## config.mk

```make
export PLATFORM = asap7
export DESIGN_NAME = fp_result_packer
export DESIGN_NICKNAME = d
export VERILOG_FILES = /design/src/rtl/fp_pkg.sv /design/src/rtl/fp_denorm_shift.sv /design/src/rtl/fp_result_packer.sv
export SDC_FILE = /design/constraint.sdc
export NUM_CORES = 1
export LEC_CHECK = 0
export ABC_AREA = 0
export BUFFER_PORTS_ARGS = -buffer_cell BUFx4_ASAP7_75t_R
export CAP_MARGIN = 20
export CORE_AREA = 2 2 14.9 15.1
export CORNER = WC
export CTS_CLUSTER_SIZE = 24
export DETAILED_ROUTE_END_ITERATION = 10
export DIE_AREA = 0 0 16.9 17.1
export PLACE_DENSITY = 0.82
export SETUP_SLACK_MARGIN = 50.0
export SLEW_MARGIN = 20
export SYNTH_ARGS = -nofsm -noshare
export SYNTH_HDL_FRONTEND = slang
export SYNTH_SLANG_ARGS = --single-unit
```

## constraint.sdc

```tcl
# times in ps, capacitances in fF
create_clock -name clk -period 790 [get_ports clk]
set_input_delay 79 -clock clk [delete_from_list [all_inputs] [get_ports clk]]
set_output_delay 79 -clock clk [all_outputs]
set_load 1 [all_outputs]
```

## src/rtl/fp_pkg.sv

```systemverilog
// Shared constants and helpers for the FPU result-packing path.
// Bit patterns are built at 64 bits; callers size-cast to 1+EXP_W+MAN_W.
package fp_pkg;

    localparam logic [2:0] RNE = 3'd0;
    localparam logic [2:0] RTZ = 3'd1;
    localparam logic [2:0] RDN = 3'd2;
    localparam logic [2:0] RUP = 3'd3;
    localparam logic [2:0] RMM = 3'd4;

    localparam int FLG_NV = 3;
    localparam int FLG_OF = 2;
    localparam int FLG_UF = 1;
    localparam int FLG_NX = 0;

    function automatic logic [63:0] fp_qnan(input int ew, input int mw);
        logic [63:0] v;
        v = ((64'd1 << ew) - 64'd1) << mw;
        v = v | (64'd1 << (mw - 1));
        return v;
    endfunction

    function automatic logic [63:0] fp_inf(input logic sign, input int ew, input int mw);
        logic [63:0] v;
        v = ((64'd1 << ew) - 64'd1) << mw;
        v = v | ({63'd0, sign} << (ew + mw));
        return v;
    endfunction

    function automatic logic [63:0] fp_max_finite(input logic sign, input int ew, input int mw);
        logic [63:0] v;
        v = ((64'd1 << ew) - 64'd2) << mw;
        v = v | ((64'd1 << mw) - 64'd1);
        v = v | ({63'd0, sign} << (ew + mw));
        return v;
    endfunction

    // Unknown mode codes fall through to round-to-nearest-even.
    function automatic logic fp_round_inc(input logic [2:0] mode, input logic sign,
                                          input logic g, input logic r, input logic s,
                                          input logic l);
        logic inc;
        case (mode)
            RTZ:     inc = 1'b0;
            RDN:     inc = sign & (g | r | s);
            RUP:     inc = ~sign & (g | r | s);
            RMM:     inc = g;
            default: inc = g & (r | s | l);
        endcase
        return inc;
    endfunction

    function automatic logic fp_ovf_to_inf(input logic [2:0] mode, input logic sign);
        logic to_inf;
        case (mode)
            RTZ:     to_inf = 1'b0;
            RDN:     to_inf = sign;
            RUP:     to_inf = ~sign;
            default: to_inf = 1'b1;
        endcase
        return to_inf;
    endfunction

endpackage

```

## src/rtl/fp_denorm_shift.sv

```systemverilog
// Denormalisation for tiny results: right shift by 1-exp, capped, with
// every shifted-out bit folded into the sticky position.
module fp_denorm_shift
    import fp_pkg::*;
#(
    parameter int EXP_W = 8,
    parameter int MAN_W = 23
) (
    input  logic signed [EXP_W+1:0] i_exp,
    input  logic        [MAN_W+3:0] i_man,
    output logic        [MAN_W+3:0] o_man,
    output logic        [EXP_W+1:0] o_exp,
    output logic                    o_tiny
);

    localparam int MW   = MAN_W + 4;
    localparam int SH_W = $clog2(MW);

    localparam logic signed [EXP_W+1:0] EXP_ZERO = '0;
    localparam logic        [EXP_W+2:0] AMT_ONE  = (EXP_W+3)'(1);
    localparam logic        [EXP_W+2:0] AMT_CAP  = (EXP_W+3)'(MAN_W + 3);

    logic [EXP_W+2:0] w_amt_full;
    logic [SH_W-1:0]  w_amt;
    logic [MW-1:0]    w_shifted;
    logic             w_lost;

    assign o_tiny     = (i_exp <= EXP_ZERO);
    // Sign-extended subtraction; only meaningful (and always positive) when tiny.
    assign w_amt_full = AMT_ONE - {i_exp[EXP_W+1], i_exp};
    assign w_amt      = (w_amt_full > AMT_CAP) ? AMT_CAP[SH_W-1:0] : w_amt_full[SH_W-1:0];
    assign w_shifted  = i_man >> w_amt;
    assign w_lost     = |(i_man & ~({MW{1'b1}} << w_amt));

    always_comb begin
        o_man = i_man;
        o_exp = $unsigned(i_exp);
        if (o_tiny) begin
            o_man = {w_shifted[MW-1:1], w_shifted[0] | w_lost};
            o_exp = '0;
        end
    end

endmodule

```

## src/rtl/fp_result_packer.sv

```systemverilog
// Two-stage result packer: stage 1 denormalises, stage 2 rounds, saturates,
// applies special cases and holds the packed IEEE-754 result for downstream.
module fp_result_packer
    import fp_pkg::*;
#(
    parameter int EXP_W = 8,
    parameter int MAN_W = 23
) (
    input  logic                     clk,
    input  logic                     rst,
    input  logic                     in_valid,
    output logic                     in_ready,
    input  logic [2:0]               in_rnd_mode,
    input  logic                     in_sign,
    input  logic signed [EXP_W+1:0]  in_exp,
    input  logic [MAN_W+3:0]         in_man,
    input  logic                     in_invalid,
    input  logic                     in_inf,
    input  logic                     in_zero,
    output logic                     out_valid,
    input  logic                     out_ready,
    output logic [EXP_W+MAN_W:0]     out_result,
    output logic [3:0]               out_flags
);

    localparam int RES_W = 1 + EXP_W + MAN_W;

    localparam logic [EXP_W+1:0] EXP_ONE = (EXP_W+2)'(1);
    localparam logic [EXP_W+1:0] EXP_SAT = {2'b00, {EXP_W{1'b1}}};

    logic             r_s1_valid;
    logic [2:0]       r_s1_mode;
    logic             r_s1_sign;
    logic             r_s1_invalid;
    logic             r_s1_inf;
    logic             r_s1_zero;
    logic             r_s1_tiny;
    logic [EXP_W+1:0] r_s1_exp;
    logic [MAN_W+3:0] r_s1_man;

    logic             r_s2_valid;
    logic [RES_W-1:0] r_s2_result;
    logic [3:0]       r_s2_flags;

    logic             w_s2_load;
    logic             w_in_fire;
    logic [MAN_W+3:0] w_dn_man;
    logic [EXP_W+1:0] w_dn_exp;
    logic             w_dn_tiny;

    assign w_s2_load = !r_s2_valid || out_ready;
    assign in_ready  = !rst && (!r_s1_valid || w_s2_load);
    assign w_in_fire = in_valid && in_ready;

    fp_denorm_shift #(
        .EXP_W (EXP_W),
        .MAN_W (MAN_W)
    ) u_denorm (
        .i_exp  (in_exp),
        .i_man  (in_man),
        .o_man  (w_dn_man),
        .o_exp  (w_dn_exp),
        .o_tiny (w_dn_tiny)
    );

    always_ff @(posedge clk) begin
        if (rst) begin
            r_s1_valid   <= 1'b0;
            r_s1_mode    <= RNE;
            r_s1_sign    <= 1'b0;
            r_s1_invalid <= 1'b0;
            r_s1_inf     <= 1'b0;
            r_s1_zero    <= 1'b0;
            r_s1_tiny    <= 1'b0;
            r_s1_exp     <= '0;
            r_s1_man     <= '0;
        end else if (w_in_fire) begin
            r_s1_valid   <= 1'b1;
            r_s1_mode    <= in_rnd_mode;
            r_s1_sign    <= in_sign;
            r_s1_invalid <= in_invalid;
            r_s1_inf     <= in_inf;
            r_s1_zero    <= in_zero;
            r_s1_tiny    <= w_dn_tiny;
            r_s1_exp     <= w_dn_exp;
            r_s1_man     <= w_dn_man;
        end else if (w_s2_load) begin
            r_s1_valid   <= 1'b0;
        end
    end

    // Stage 2 combinational: round, detect overflow, resolve specials.
    logic             w_hidden;
    logic [MAN_W-1:0] w_frac;
    logic             w_g;
    logic             w_r;
    logic             w_s;
    logic             w_inc;
    logic             w_nx;
    logic [MAN_W+1:0] w_sum;
    logic [EXP_W+1:0] w_exp_rnd;
    logic [MAN_W-1:0] w_frac_rnd;
    logic             w_ovf;
    logic [RES_W-1:0] w_res;
    logic [3:0]       w_flg;

    assign w_hidden = r_s1_man[MAN_W+3];
    assign w_frac   = r_s1_man[MAN_W+2:3];
    assign w_g      = r_s1_man[2];
    assign w_r      = r_s1_man[1];
    assign w_s      = r_s1_man[0];
    assign w_nx     = w_g | w_r | w_s;
    assign w_inc    = fp_round_inc(r_s1_mode, r_s1_sign, w_g, w_r, w_s, w_frac[0]);
    assign w_sum    = {1'b0, w_hidden, w_frac} + {{(MAN_W+1){1'b0}}, w_inc};

    always_comb begin
        w_exp_rnd  = r_s1_exp;
        w_frac_rnd = w_sum[MAN_W-1:0];
        if (w_sum[MAN_W+1]) begin
            w_exp_rnd  = r_s1_exp + EXP_ONE;
            w_frac_rnd = '0;
        end else if (r_s1_exp == '0 && w_sum[MAN_W]) begin
            // subnormal rounded up into the smallest normal
            w_exp_rnd = EXP_ONE;
        end
    end

    assign w_ovf = (w_exp_rnd >= EXP_SAT);

    always_comb begin
        w_res         = {r_s1_sign, w_exp_rnd[EXP_W-1:0], w_frac_rnd};
        w_flg         = '0;
        w_flg[FLG_NX] = w_nx;
        w_flg[FLG_UF] = r_s1_tiny && w_nx;
        if (w_ovf) begin
            w_flg[FLG_OF] = 1'b1;
            w_flg[FLG_NX] = 1'b1;
            if (fp_ovf_to_inf(r_s1_mode, r_s1_sign)) begin
                w_res = RES_W'(fp_inf(r_s1_sign, EXP_W, MAN_W));
            end else begin
                w_res = RES_W'(fp_max_finite(r_s1_sign, EXP_W, MAN_W));
            end
        end
        if (r_s1_invalid) begin
            w_res         = RES_W'(fp_qnan(EXP_W, MAN_W));
            w_flg         = '0;
            w_flg[FLG_NV] = 1'b1;
        end else if (r_s1_inf) begin
            w_res = RES_W'(fp_inf(r_s1_sign, EXP_W, MAN_W));
            w_flg = '0;
        end else if (r_s1_zero) begin
            w_res = {r_s1_sign, {(EXP_W+MAN_W){1'b0}}};
            w_flg = '0;
        end
    end

    always_ff @(posedge clk) begin
        if (rst) begin
            r_s2_valid  <= 1'b0;
            r_s2_result <= '0;
            r_s2_flags  <= '0;
        end else if (w_s2_load) begin
            r_s2_valid <= r_s1_valid;
            if (r_s1_valid) begin
                r_s2_result <= w_res;
                r_s2_flags  <= w_flg;
            end
        end
    end

    assign out_valid  = r_s2_valid;
    assign out_result = r_s2_result;
    assign out_flags  = r_s2_flags;

endmodule

```

## asap7_excerpts/config.mk

```make
# Excerpt of asap7/config.mk
# A value set with ?= is a default, which the design's own settings replace.
export DONT_USE_CELLS          = *x1p*_ASAP7* *xp*_ASAP7*
export DONT_USE_CELLS          += SDF* ICG*
export MIN_ROUTING_LAYER       ?= M2
export MIN_CLK_ROUTING_LAYER   ?= M4
export MAX_ROUTING_LAYER       ?= M7
```

## asap7_excerpts/tech.lef

```lef
# Excerpt of asap7/lef/asap7_tech_1x_201209.lef
LAYER M1
  TYPE ROUTING ;
  DIRECTION VERTICAL ;
  PITCH 0.036 ;
  WIDTH 0.018 ;
END M1
LAYER M2
  TYPE ROUTING ;
  DIRECTION HORIZONTAL ;
  WIDTH 0.018 ;
  PITCH 0.045 0.036 ;
END M2
LAYER M3
  TYPE ROUTING ;
  DIRECTION VERTICAL ;
  PITCH 0.036 ;
  WIDTH 0.018 ;
END M3
LAYER M4
  TYPE ROUTING ;
  DIRECTION HORIZONTAL ;
  PITCH 0.048 ;
  WIDTH 0.024 ;
END M4
LAYER M5
  TYPE ROUTING ;
  DIRECTION VERTICAL ;
  PITCH 0.048 ;
  WIDTH 0.024 ;
END M5
LAYER M6
  TYPE ROUTING ;
  DIRECTION HORIZONTAL ;
  PITCH 0.064 ;
  WIDTH 0.032 ;
END M6
LAYER M7
  TYPE ROUTING ;
  DIRECTION VERTICAL ;
  PITCH 0.064 ;
  WIDTH 0.032 ;
  TYPE ROUTING ;
  DIRECTION VERTICAL ;
END M7
# Excerpt of asap7/lef/asap7sc7p5t_28_R_1x_220121a.lef
SITE asap7sc7p5t
  CLASS CORE ;
  SIZE 0.054 BY 0.270 ;
END asap7sc7p5t
```

## asap7_excerpts/setRC.tcl

```tcl
# Excerpt of asap7/setRC.tcl
# kohm/um and fF/um, for estimates until the routed wires are extracted.
set_layer_rc -layer M2 -resistance 4.62311E-02 -capacitance 1.84542E-01
set_layer_rc -layer M3 -resistance 3.63251E-02 -capacitance 1.53955E-01
set_layer_rc -layer M4 -resistance 2.03083E-02 -capacitance 1.89434E-01
set_layer_rc -layer M5 -resistance 1.93005E-02 -capacitance 1.71593E-01
set_layer_rc -layer M6 -resistance 1.18619E-02 -capacitance 1.76146E-01
set_layer_rc -layer M7 -resistance 1.25311E-02 -capacitance 1.47030E-01
set_wire_rc -signal -resistance 3.23151E-02 -capacitance 1.73323E-01
set_wire_rc -clock -resistance 5.13971E-02 -capacitance 1.44549E-01
```

## asap7_excerpts/cells.lib

```liberty
/* An excerpt, not the whole library; the values are those that the flow read. Cells: for some kinds
   of gate, the type with the most instances after synthesis of the first run. It also covers part
   of the worst setup path after layout of the first run. Delay tables are given for some arcs of
   that path, cut to the rows and columns near its slews and loads. Of an arc's conditions, only
   those that set its delay on the path are kept. The other tables are samples, cut to their first
   index points. All files have the units and conditions of the first. Everything else is left out.
   */
/* asap7/lib/NLDM/asap7sc7p5t_AO_RVT_SS_nldm_211120.lib.gz */
library (asap7sc7p5t_AO_RVT_SS_nldm_211120) {
  delay_model : table_lookup;
  capacitive_load_unit (1,ff);
  leakage_power_unit : "1pW";
  time_unit : "1ps";
  voltage_unit : "1V";
  nom_temperature : 100;
  nom_voltage : 0.63;
  operating_conditions (PVT_0P63V_100C) {
    process : 1;
    temperature : 100;
    voltage : 0.63;
  }
  lu_table_template (delay_template_7x7_x1) {
    variable_1 : input_net_transition;
    variable_2 : total_output_net_capacitance;
  }
  power_lut_template (power_template_7x7_x1) {
    variable_1 : input_transition_time;
    variable_2 : total_output_net_capacitance;
  }
  cell (AO21x1_ASAP7_75t_R) {
    area : 0.08748;
    leakage_power () {
      value : 1595.57;
    }
    pin (Y) {
      direction : output;
      function : "(A1 * A2) + (B)";
      timing () {
        related_pin : "B";
        timing_sense : positive_unate;
        timing_type : combinational;
        when : "(!A1 * A2)";
        cell_fall (delay_template_7x7_x1) {
          index_1 ("10, 20");
          index_2 ("0.72, 1.44");
          values ( \
            "32.5565, 37.1781", \
            "34.9007, 39.5338" \
          );
        }
      }
      internal_power () {
        related_pin : "B";
        when : "(!A1 * !A2)";
        rise_power (power_template_7x7_x1) {
          index_1 ("5, 10, 20");
          index_2 ("0.72, 1.44");
          values ( \
            "0.0825674, 0.085276", \
            "0.0801757, 0.0829891", \
            "0.0757783, 0.0782676" \
          );
        }
      }
    }
    pin (A1) {
      direction : input;
      capacitance : 0.514506;
    }
    pin (A2) {
      direction : input;
      capacitance : 0.528252;
    }
    pin (B) {
      direction : input;
      capacitance : 0.529141;
    }
  }
}
/* asap7/lib/NLDM/asap7sc7p5t_INVBUF_RVT_SS_nldm_220122.lib.gz */
library (asap7sc7p5t_INVBUF_RVT_SS_nldm_211120) {
  lu_table_template (delay_template_7x7_x1) {
    variable_1 : input_net_transition;
    variable_2 : total_output_net_capacitance;
  }
  cell (BUFx2_ASAP7_75t_R) {
    area : 0.0729;
    leakage_power () {
      value : 1885.9;
    }
    pin (Y) {
      direction : output;
      function : "A";
    }
    pin (A) {
      direction : input;
      capacitance : 0.5065;
    }
  }
  cell (BUFx3_ASAP7_75t_R) {
    area : 0.08748;
    pin (Y) {
      direction : output;
      function : "A";
      timing () {
        related_pin : "A";
        timing_sense : positive_unate;
        timing_type : combinational;
        cell_fall (delay_template_7x7_x1) {
          index_1 ("20, 40, 80");
          index_2 ("5.76, 11.52, 23.04");
          values ( \
            "39.1304, 49.1311, 68.0859", \
            "46.0787, 56.0753, 74.8951", \
            "57.2445, 67.4644, 86.3942" \
          );
        }
      }
    }
    pin (A) {
      direction : input;
      capacitance : 0.587707;
    }
  }
}
/* asap7/lib/NLDM/asap7sc7p5t_OA_RVT_SS_nldm_211120.lib.gz */
library (asap7sc7p5t_OA_RVT_SS_nldm_211120) {
  lu_table_template (delay_template_7x7_x1) {
    variable_1 : input_net_transition;
    variable_2 : total_output_net_capacitance;
  }
  cell (OA31x2_ASAP7_75t_R) {
    area : 0.2187;
    pin (Y) {
      direction : output;
      function : "(A1 * B1) + (A2 * B1) + (A3 * B1)";
      timing () {
        related_pin : "B1";
        timing_sense : positive_unate;
        timing_type : combinational;
        when : "(A1 * !A2 * !A3)";
        cell_fall (delay_template_7x7_x1) {
          index_1 ("20, 40, 80");
          index_2 ("5.76, 11.52");
          values ( \
            "61.5282, 77.5592", \
            "69.1139, 85.1577", \
            "83.2214, 99.2506" \
          );
        }
      }
    }
    pin (A1) {
      direction : input;
      capacitance : 0.82115;
    }
    pin (A2) {
      direction : input;
      capacitance : 0.825409;
    }
    pin (A3) {
      direction : input;
      capacitance : 1.00409;
    }
    pin (B1) {
      direction : input;
      capacitance : 0.466158;
    }
  }
}
/* asap7/lib/NLDM/asap7sc7p5t_SEQ_RVT_SS_nldm_220123.lib */
library (asap7sc7p5t_SEQ_RVT_SS_nldm_220123) {
  lu_table_template (delay_template_7x7) {
    variable_1 : input_net_transition;
    variable_2 : total_output_net_capacitance;
  }
  power_lut_template (passive_power_template_7x1) {
    variable_1 : input_transition_time;
  }
  cell (DFFHQNx1_ASAP7_75t_R) {
    area : 0.2916;
    leakage_power () {
      value : 3148.24;
    }
    pin (QN) {
      direction : output;
      function : "IQN";
      timing () {
        related_pin : "CLK";
        timing_sense : non_unate;
        timing_type : rising_edge;
        cell_fall (delay_template_7x7) {
          index_1 ("20, 40, 80");
          index_2 ("2.88, 5.76, 11.52");
          values ( \
            "95.7604, 114.813, 145.952", \
            "102.591, 121.647, 152.842", \
            "113.216, 132.27, 163.476" \
          );
        }
      }
    }
    pin (CLK) {
      direction : input;
      capacitance : 0.446638;
      internal_power () {
        when : "(!D * !QN)";
        fall_power (passive_power_template_7x1) {
          index_1 ("5, 10, 20");
          values ( \
            "0.451302, 0.449199, 0.445102" \
          );
        }
      }
    }
    pin (D) {
      direction : input;
      capacitance : 0.524726;
    }
    ff (IQN,IQNN) {
      clocked_on : "CLK";
      next_state : "!D";
    }
  }
}
/* asap7/lib/NLDM/asap7sc7p5t_SIMPLE_RVT_SS_nldm_211120.lib.gz */
library (asap7sc7p5t_SIMPLE_RVT_SS_nldm_211120) {
  lu_table_template (delay_template_7x7_x1) {
    variable_1 : input_net_transition;
    variable_2 : total_output_net_capacitance;
  }
  cell (AND3x1_ASAP7_75t_R) {
    area : 0.08748;
    pin (Y) {
      direction : output;
      function : "(A * B * C)";
      timing () {
        related_pin : "B";
        timing_sense : positive_unate;
        timing_type : combinational;
        cell_fall (delay_template_7x7_x1) {
          index_1 ("40, 80");
          index_2 ("0.72, 1.44, 2.88");
          values ( \
            "32.9208, 37.0478, 44.3985", \
            "41.2088, 45.5253, 53.1073" \
          );
        }
      }
    }
    pin (A) {
      direction : input;
      capacitance : 0.548668;
    }
    pin (B) {
      direction : input;
      capacitance : 0.511133;
    }
    pin (C) {
      direction : input;
      capacitance : 0.510343;
    }
  }
  cell (OR5x1_ASAP7_75t_R) {
    area : 0.11664;
    pin (Y) {
      direction : output;
      function : "(A) + (B) + (C) + (D) + (E)";
      timing () {
        related_pin : "C";
        timing_sense : positive_unate;
        timing_type : combinational;
        cell_fall (delay_template_7x7_x1) {
          index_1 ("40, 80");
          index_2 ("1.44, 2.88");
          values ( \
            "80.5999, 91.7795", \
            "87.1486, 98.3086" \
          );
        }
      }
      timing () {
        related_pin : "D";
        timing_sense : positive_unate;
        timing_type : combinational;
        cell_fall (delay_template_7x7_x1) {
          index_1 ("10, 20, 40");
          index_2 ("0.72, 1.44, 2.88");
          values ( \
            "70.6704, 77.7571, 88.9359", \
            "72.6214, 79.7066, 90.896", \
            "75.9131, 82.9926, 94.1743" \
          );
        }
      }
    }
    pin (A) {
      direction : input;
      capacitance : 0.483058;
    }
    pin (B) {
      direction : input;
      capacitance : 0.434739;
    }
    pin (C) {
      direction : input;
      capacitance : 0.433194;
    }
    pin (D) {
      direction : input;
      capacitance : 0.434474;
    }
    pin (E) {
      direction : input;
      capacitance : 0.47167;
    }
  }
}
```

**Use of the excerpt's cells after synthesis of the first run**

Cells by type:

| library cell | count | total area (um2) |
|---|---|---|
| AO21x1 | 89 | 7.786 |
| DFFHQNx1 | 82 | 23.911 |
| BUFx2 | 74 | 5.395 |
| AND3x1 | 43 | 3.762 |
| BUFx3 | 13 | 1.137 |
| OR5x1 | 6 | 0.700 |
| OA31x2 | 2 | 0.437 |
| types not in the excerpt (31) | 537 | 54.179 |
| total | 846 | 97.307 |

**Slew, load and delay along the final worst setup path of the first run**

Extracted parasitics: loads include the wires, and delays are computed at the effective capacitance, not at the whole load.

- Path type: reg-to-reg
- Launch clock arrival: 94.6 ps

Arcs:

| library cell | arc | transitions | wire delay to the input (ps) | input transition (ps) | load (fF) | cell delay (ps) | arrival at the output (ps) |
|---|---|---|---|---|---|---|---|
| DFFHQNx1 | CLK->QN | rise->fall | 0.0 | 41.7 | 3.76 | 108.7 | 203.4 |
| OR5x1 | C->Y | fall->fall | 0.2 | 64.7 | 2.38 | 91.9 | 295.4 |
| OR4x1 | B->Y | fall->fall | 0.2 | 45.0 | 2.05 | 71.7 | 367.2 |
| OR5x1 | D->Y | fall->fall | 0.3 | 37.2 | 1.61 | 83.8 | 451.3 |
| OR3x1 | C->Y | fall->fall | 0.2 | 36.5 | 3.41 | 66.6 | 518.1 |
| OA21x2 | A2->Y | fall->fall | 0.1 | 47.8 | 3.69 | 56.0 | 574.2 |
| OA31x2 | B1->Y | fall->fall | 0.5 | 30.4 | 7.43 | 69.5 | 644.2 |
| BUFx3 | A->Y | fall->fall | 1.6 | 52.1 | 12.31 | 59.7 | 705.5 |
| AND3x1 | B->Y | fall->fall | 2.5 | 51.8 | 0.67 | 35.0 | 743.0 |
| OA21x2 | A2->Y | fall->fall | 0.1 | 13.0 | 0.59 | 35.2 | 778.3 |
| AO21x1 | B->Y | fall->fall | 0.0 | 15.4 | 0.80 | 34.3 | 812.6 |

- Arrival time: 812.7 ps
- Required time: 884.2 ps
- Path slack: 71.5 ps

==> results of run 1 <==
registers in the layout, indices dropped and copies added, names as in the netlist:
register	count
out_result	32
r_s1_man	27
r_s1_exp	9
out_flags	4
r_s1_mode	3
out_valid	1
r_s1_inf	1
r_s1_invalid	1
r_s1_sign	1
r_s1_tiny	1
r_s1_valid	1
r_s1_zero	1
power groups by stage:
stage | clock network, uW | registers (uW) | logic (uW)
6_report | 79.8 | 110 | 64.4
5_1_grt | 82.4 | 111 | 67.1
4_1_cts | 79.6 | 110 | 63.1
3_5_place_dp | 0 | 114 | 62.9
3_3_place_gp | 0 | 114 | 62.2
2_1_floorplan | 0 | 112 | 50.2
layer usage:
layer | global-route usage | vias to the layer above | wire [um]
M7 | 0 | - | 0
M6 | 0 | 0 | 0
M5 | 0.0390 | 0 | 142
M4 | 0.0216 | 107 | 326
M3 | 0.199 | 733 | 1190
M2 | 0.216 | 4328 | 792
M1 | - | 3145 | -
cell usage in the layout (no fill, tap or decap), drive strengths merged:
master and n:
BUF 122, AO21 89, DFFHQN 82, INV 73
OA21 66, AND2 60, OR3 54, AO32 46
AND3 43, AO221 32, NOR2 28, OR2 24
OAI21 22, NAND2 19, AOI21 18, OR4 17
XOR2 15, OA211 15, AND4 11, XNOR2 10
OR5 6, OA22 6, AOI211 4, NAND3 3
NOR3 3, AO22 3, AND5 2, OA31 2
OAI22 2, AO33 2, AOI221 2, AO211 1
MAJ 1, AOI22 1
worst max-delay path: stages (launching register included):
cell	delay [ps]
DFFHQNx1	109
OR5x1	92
OR4x1	72
OR5x1	84
OR3x1	67
OA21x2	56
OA31x2	69
BUFx3	60
AND3x1	35
OA21x2	35
AO21x1	34
final timing paths:
kind / endpoint / slack (ps) / cells past startpoint
worst max-delay path: out_result[5]$_SDFFE_PP0P_ / 72 / 10
worst min-delay path: r_s1_valid$_SDFFE_PP0P_ / 25 / 3
worst max register to register: out_result[5]$_SDFFE_PP0P_ / 72 / 10
worst min register to register: out_result[23]$_SDFFE_PP0P_ / 85 / 1
cells by family (layout without fill, tap and decap cells):
| group | count (synthesis) | in the layout |
|---|---|---|
| compound gates | 311 | 311 |
| xor+xnor | 25 | 25 |
| simple gates | 270 | 270 |
| flops | 82 | 82 |
| buf+inv | 157 | 195 |
| fa+ha+maj | 1 | 1 |
metrics by stage:
stage	utilization	total power, uW	setup WS, ps	instances
detailed placement	0.637	177	48.8	956
global placement	0.637	176	51.6	956
global route	0.655	260	58.5	978
CTS	0.652	253	53.4	972
finish	0.655	254	71.5	978
floorplan	-	163	97.9	846
layout make-up:
class | instances | area [um2]
Timing Repair Buffer | 110 | 10.5
Inverter | 69 | 3.02
Sequential cell | 82 | 23.9
Multi-Input combinational cell | 607 | 63.7
Clock inverter | 4 | 0.423
Clock buffer | 12 | 2.00
Fill cell | 913 | 56.1
Tap cell | 94 | 2.74
timing repair:
item / 4_1_cts / 5_1_grt
setup buffers: 0 / 6
resized for setup: 0 / 1
setup endpoints to repair: 0 / 15
==> results_dict.tcl, run 1 <==
set metrics [dict create \
    syn_area_um2 97.3 \
    syn_area_per_cell_um2 0.115 \
    holdWs_ps 25.1 \
    synthesis.nets 894 \
    synth_comb_area_leader "compound AO/OA/AOI/OAI gates" \
    period_minus_slack_ps 718 \
    cts_buffer_depth 2 \
    io-pin-count 86 \
    syn_to_final_growth_pct 9.29 \
    dpl-instance-area_um2 103 \
    synth.yosys.seq_area_share 0.246 \
    viasPerCell 8.50 \
    holdBufCountCts 0 \
    cts_tree "built" \
    grt_pass1_vias 7371 \
    cp.required_ps 884 \
    insertion_delay_ps 96 \
    cp-startpoint "r_s1_man[21]$_SDFFE_PP0P_" \
    tightest_slew_ps 225 \
    synthTopCellsByCount "AO21x1, DFFHQNx1, BUFx2" \
    path_max_fanout 19 \
    fin_area_um2 106 \
    io_buffers 85 \
    cts.reportedPaths.clkPinSlew_ps 42 \
    dp_hpwl_um 1940 \
    slew_headroom 0.295 \
    diodes 0 \
    arrival_ps 813 \
    drcViolationCount 0 \
    h-tree-depth 3 \
    cap_violations 0 \
    grt.total_usage 0.0981 \
    ys_ff_latch 82 \
    outcome "finished, final reports clean" \
    setup_viol 0 \
    synth_top_area_share 0.246 \
    rsz0062_at_grt "false" \
    cellPowerDensity_nw_per_um2 2390 \
    grt_pass1_wl_um 3780 \
    drt_iter0_drc 438 \
    cts_buffers 9 \
    hold_class "input pin to register" \
    fin_worst_skew_ps 7.67 \
    synth_cell_types 38 \
    first_pass_iters 4 \
    r2r-start "r_s1_man[21]$_SDFFE_PP0P_" \
    grt_start_max_net_pins 38 \
    ys.flop_type "DFFHQNx1" \
    finalHoldViolations 0 \
    p_seq_frac 0.433 \
    post_drt_wl_per_cell_um 2.50 \
    peakVddDrop_uv 1110 \
    ant_nets 0 \
    fmax_mhz 1390 \
    fin_crit_sh 0.909 \
    initial_core_util 0.599 \
    leakagePower_uw 1.37 \
    end_kind "register" \
    crit_type "register to register" \
    critPathLaunchType "register" \
    die_h_um 17.1 \
    p_sw_frac 0.289 \
    nNetsFinal 927 \
    post_synth_fa_ha_maj_area_fraction 0.00135 \
    synth-simple-area-share 0.255 \
    drv_slew 0 \
    p_int_uw 179 \
    drive_above_1_share 0.373 \
    synth.most_common_cell "AO21x1" \
    ys_warn_count 1 \
    tns_ps 0 \
    switchingPower_uw 73.5 \
    clkPwrFrac 0.314 \
    design.die.area_um2 289 \
    gr-total-overflow 0 \
    die_w_um 16.9 \
    row_count 47 \
    synth_compound_area_frac 0.357 \
    hp-start "in_valid" \
    synthTopCellsByArea "DFFHQNx1, AO21x1, OA21x2" \
    cts_root_buf "BUFx4" \
    core_um2 162 \
    syn_inst 846 \
    cts_sinks 82 \
    yosysTopAreaCell "DFFHQNx1" \
    drt-total-wl_um 2450 \
    route.vias.total 8313 \
    routabilityCongestion 0.638 \
    async_flop_share 0 \
    synth-xor-area-share 0.0412 \
    power_frac_comb 0.253 \
]
No activity file was read; power rests on OpenSTA's default activity.
==> run 2: changes to the inputs <==
--- a/config.mk
+++ b/config.mk
@@ -14,6 +14,7 @@
 export DETAILED_ROUTE_END_ITERATION = 10
 export DIE_AREA = 0 0 16.9 17.1
 export PLACE_DENSITY = 0.82
+export REMOVE_ABC_BUFFERS = 1
 export SETUP_SLACK_MARGIN = 50.0
 export SLEW_MARGIN = 20
 export SYNTH_ARGS = -nofsm -noshare
==> run 2 against run 1 <==
Against the previous run:
- fmax fell by 0.49%
- final area fell by 0.75%
- routed wire length rose by 0.33%
- global-route usage barely moved
- final cell count fell by 0.10%
- clock skew fell by 2.4 ps
- setup slack got worse by 3.6 ps
- critical path type unchanged
- largest cell class unchanged
- highest routed layer unchanged
==> results_dict.tcl, run 2 (synthesized netlist as in run 1, its figures left out) <==
set metrics [dict create \
    routabilityCongestion 0.606 \
    syn_to_final_growth_pct 8.47 \
    hold_class "input pin to register" \
    crit_chain "OR5x1 -> OR4x1 -> OR5x1 -> OR3x1 -> OA21x2 -> OA31x2 -> BUFx3 -> NAND2x1 -> OA22x2 -> AOI21x1" \
    die_h_um 17.1 \
    cts.reportedPaths.clkPinSlew_ps 36 \
    cts_buffer_depth 2 \
    mostFrequentLayoutCells "BUFx4, AO21x1, DFFHQNx1" \
    nNetsFinal 926 \
    drt-total-wl_um 2460 \
    fin_total_pwr_uw 232 \
    io-pin-count 86 \
    fin_worst_skew_ps 5.32 \
    dp_hpwl_um 1890 \
    gr-total-overflow 0 \
    route.m4.wl_um 386 \
    final_common_cell "BUFx4" \
    cpPeakStageDelay_ps 102 \
    fmax_mhz 1380 \
    maxUsedRoutingLayer "M5" \
    row_count 47 \
    peakVddDrop_uv 765 \
    post_drt_wl_per_cell_um 2.51 \
    arrival_ps 806 \
    crit_type "register to register" \
    outcome "finished, final reports clean" \
    design.die.area_um2 289 \
    setup_viol 0 \
    h-tree-depth 3 \
    grt_pass1_vias 7414 \
    routed-wl-m3_um 1190 \
    cellPowerDensity_nw_per_um2 2190 \
    worstHoldPathCells 3 \
    holdWs_ps 29.5 \
    initial_core_util 0.599 \
    m2Wirelength_um 803 \
    cap_violations 0 \
    rsz0062_at_grt "false" \
    finalHoldViolations 0 \
    post_cts_resized 0 \
    grt.total_usage 0.0985 \
    cts_buffers 9 \
    end_kind "register" \
    tightest_slew_ps 233 \
    cp.required_ps 874 \
    slew_headroom 0.272 \
    drt_iter0_drc 346 \
    viasPerCell 8.57 \
    grt_start_max_net_pins 46 \
    drive_above_1_share 0.374 \
    drcViolationCount 0 \
    grt_pass1_wl_um 3800 \
    leakagePower_uw 1.35 \
    core_um2 162 \
    cpMaxStageDelayCell "DFFHQNx1" \
    drv_slew 0 \
    io_buffers 85 \
    crit_path_frequent_cell "OR5x1" \
    insertion_delay_ps 92 \
    diodes 0 \
    cts_root_buf "BUFx4" \
    final_util 0.650 \
    cts_tree "built" \
    cts_sinks 82 \
    critPathLaunchType "register" \
    tns_ps 0 \
    r2r_cells 10 \
    die_w_um 16.9 \
    path_max_fanout 18 \
    ant_nets 0 \
    fin_crit_sh 0.914 \
    period_minus_slack_ps 722 \
    largest_reg_flops 32 \
    first_pass_iters 5 \
    route.vias.total 8374 \
]
[run 2: layer usage]
| layer | up-vias | GRT usage |
|---|---|---|
| M1 | 3143 | - |
| M2 | 4347 | 0.221 |
| M3 | 790 | 0.199 |
| M4 | 94 | 0.0313 |
| M5 | 0 | 0.0251 |
| M6 | 0 | 0 |
| M7 | - | 0 |
[run 2: area by class of cell]
| type | instances | area (um2) |
|---|---|---|
| clock inverter | 1 | 0.0729 |
| sequential | 82 | 23.9 |
| inverter | 69 | 3.03 |
| timing repair buffer | 109 | 10.5 |
| fill | 843 | 56.9 |
| multi-input combinational | 607 | 63.7 |
| clock buffer | 15 | 1.53 |
| tap | 94 | 2.74 |
[run 2: worst max-delay path: cells and delay by family, from the launching register on]
kind / cells / cell delay (ps)
DFF: 1 / 102
and+or+nand+nor: 5 / 362
buffers and inverters: 1 / 60
AOI/OAI and AO/OA: 4 / 187
[run 2: report_power, final]
part / switching, uW / internal [uW]
Sequential: 6.50 / 104
Clock: 31.2 / 25.5
Combinational: 30.2 / 33.2
Total: 67.9 / 162
[run 2: final timing paths]
check / slack [ps] / start / to
max: 68 / r_s1_man[23]$_SDFFE_PP0P_ / out_result[14]$_SDFFE_PP0P_
min: 29 / in_valid / r_s1_valid$_SDFFE_PP0P_
max reg2reg: 68 / r_s1_man[23]$_SDFFE_PP0P_ / out_result[14]$_SDFFE_PP0P_
min reg2reg: 88 / out_flags[3]$_SDFFE_PP0P_ / out_flags[3]$_SDFFE_PP0P_
[run 2: what timing repair did]
item	in CTS	in global routing
hold buffers	0	0
setup buffers	0	5
setup endpoints to repair	0	7
hold endpoints to repair	0	0
[run 2: stage by stage]
stage	std cells	cell area, um2	setup WS (ps)
5_1_grt	977	106	50.4
3_5_place_dp	956	104	70.8
3_3_place_gp	956	104	82.4
6_report	977	106	67.9
2_1_floorplan	758	90.6	13.9
4_1_cts	972	105	64.7
==> run 3: changes to the inputs <==
--- a/config.mk
+++ b/config.mk
@@ -8,12 +8,12 @@
 export ABC_AREA = 0
 export BUFFER_PORTS_ARGS = -buffer_cell BUFx4_ASAP7_75t_R
 export CAP_MARGIN = 20
-export CORE_AREA = 2 2 14.9 15.1
+export CORE_AREA = 2 2 11.2 20.4
 export CORNER = WC
 export CTS_CLUSTER_SIZE = 24
 export DETAILED_ROUTE_END_ITERATION = 10
-export DIE_AREA = 0 0 16.9 17.1
-export PLACE_DENSITY = 0.82
+export DIE_AREA = 0 0 13.2 22.4
+export PLACE_DENSITY = 0.79
 export REMOVE_ABC_BUFFERS = 1
 export SETUP_SLACK_MARGIN = 50.0
 export SLEW_MARGIN = 20
==> run 3 against run 2 <==
Against the previous run:
- final area is 2.5% higher
- combinational power hardly changed
- flip-flop and latch count unchanged
- setup slack got worse by 3.3 ps
- count of clock-buffer cells in the layout shrank 1
- global-route usage up 0.27 points
- fmax shrank 0.46%
- critical endpoint is now out_result[5]$_SDFFE_PP0P_
==> results_dict.tcl, run 3 (synthesized netlist as in run 1, its figures left out) <==
set metrics [dict create \
    drcViolationCount 0 \
    fin_ws_ps 64.6 \
    io-pin-count 86 \
    gr-total-overflow 0 \
    cts.reportedPaths.clkPinSlew_ps 21 \
    slew_headroom 0.305 \
    dpl-instance-area_um2 105 \
    cts_setup_buffers 0 \
    cellPowerDensity_nw_per_um2 2440 \
    drv_slew 0 \
    crit_type "register to register" \
    grt_pass1_wl_um 3950 \
    drt_iter0_drc 366 \
    cts_tree "built" \
    cpMaxStageDelayCell "DFFHQNx1" \
    post_cts_resized 0 \
    die_h_um 22.4 \
    fin_area_um2 108 \
    final_common_cell "AO21x1" \
    crit_chain "OR5x1 -> OR4x1 -> OR5x1 -> OR3x1 -> OA21x2 -> OA31x2 -> BUFx6f -> AND3x1 -> OA21x2 -> AO21x1" \
    grt.total_usage 0.101 \
    die_w_um 13.2 \
    cpPeakStageDelay_ps 107 \
    holdBufCountCts 0 \
    h-tree-depth 3 \
    peakVddDrop_uv 1660 \
    initial_core_util 0.589 \
    row_count 67 \
    routabilityCongestion 0.655 \
    drt-total-wl_um 2560 \
    nNetsFinal 927 \
    tightest_slew_ps 222 \
    ant_nets 0 \
    cap_violations 0 \
    finalHoldViolations 0 \
    post-place-ws_ps 62.7 \
    setup_viol 0 \
    cts_root_buf "BUFx4" \
    cts_buffers 9 \
    diodes 0 \
    design.die.area_um2 296 \
    first_pass_iters 4 \
    cts_sinks 82 \
    path_max_fanout 16 \
    syn_to_final_growth_pct 11.2 \
    cp.required_ps 879 \
    final_util 0.655 \
    rsz0062_at_grt "true" \
    arrival_ps 815 \
    grt_start_max_net_pins 48 \
    mostFrequentLayoutCells "AO21x1, BUFx4, DFFHQNx1" \
    fin_crit_sh 0.918 \
    hold_class "input pin to register" \
    cts_buffer_depth 2 \
    grt_pass1_vias 7609 \
    fin_total_pwr_uw 264 \
    leakagePower_uw 1.40 \
    fmax_mhz 1380 \
    viasPerCell 8.08 \
    fin_worst_skew_ps 4.97 \
    critPathLaunchType "register" \
    core_um2 165 \
    end_kind "register" \
    tns_ps 0 \
    io_buffers 85 \
    dp_hpwl_um 2100 \
    insertion_delay_ps 96 \
    drive_above_1_share 0.373 \
    route.vias.total 8228 \
    period_minus_slack_ps 725 \
    outcome "finished, final reports clean" \
    largest_reg_flops 32 \
    post_drt_wl_per_cell_um 2.51 \
]
run 3: cell types whose count changed in the layout (fill, tap and decap cells not counted), moves of 3 or more:
cell,delta
BUFx10,+12
BUFx2,-4
BUFx4,-8
BUFx4f,-3
BUFx6f,+3
run 3: layout make-up:
cell class                      instances  area, um2
Tap cell                              134       3.91
Clock buffer                           14       2.67
Timing Repair Buffer                  110       10.8
Sequential cell                        82       23.9
Clock inverter                          2      0.146
Fill cell                             927       56.9
Multi-Input combinational cell        607       63.7
Inverter                               69       3.02
run 3: worst paths after layout:
check | startpoint | to | slack (ps) | cells past startpoint
min | in_valid | r_s1_valid$_SDFFE_PP0P_ | 29 | 3
min reg2reg | out_flags[3]$_SDFFE_PP0P_ | out_flags[3]$_SDFFE_PP0P_ | 87 | 1
max reg2reg | r_s1_man[20]$_SDFFE_PP0P_ | out_result[5]$_SDFFE_PP0P_ | 65 | 10
max | r_s1_man[20]$_SDFFE_PP0P_ | out_result[5]$_SDFFE_PP0P_ | 65 | 10
run 3: power by group:
group	total, uW	internal [uW]	switching (uW)	leakage (uW)
registers	111	104	6.65	0.222
logic	64.6	33.1	30.4	1.12
clock network	88.6	54.4	34.2	0.0566
run 3: per-layer routing:
| layer | up-vias | part of all wire | track usage | wire, um |
|---|---|---|---|---|
| M5 | 7 | 0.073 | 0.0491 | 187 |
| M7 | - | 0.0051 | 0.00454 | 13 |
| M2 | 4288 | 0.29 | 0.175 | 730 |
| M3 | 634 | 0.54 | 0.235 | 1380 |
| M4 | 147 | 0.096 | 0.0229 | 245 |
| M6 | 7 | 0 | 0.000207 | 0 |
| M1 | 3145 | - | - | - |
run 3: metrics by stage:
step | cells | hold WS, ps
floorplan | 758 | 70.3
global placement | 1000 | 85.4
detailed placement | 1000 | 87.6
CTS | 1016 | 27.6
global route | 1018 | 26.1
finish | 1018 | 28.9
run 3: worst max-delay path, delay by kind of cell, from the launching register on:
kind	cells	cell delay, ps
and+or+nand+nor	5	354
buffers and inverters	1	50
DFF	1	107
AOI/OAI and AO/OA	4	201
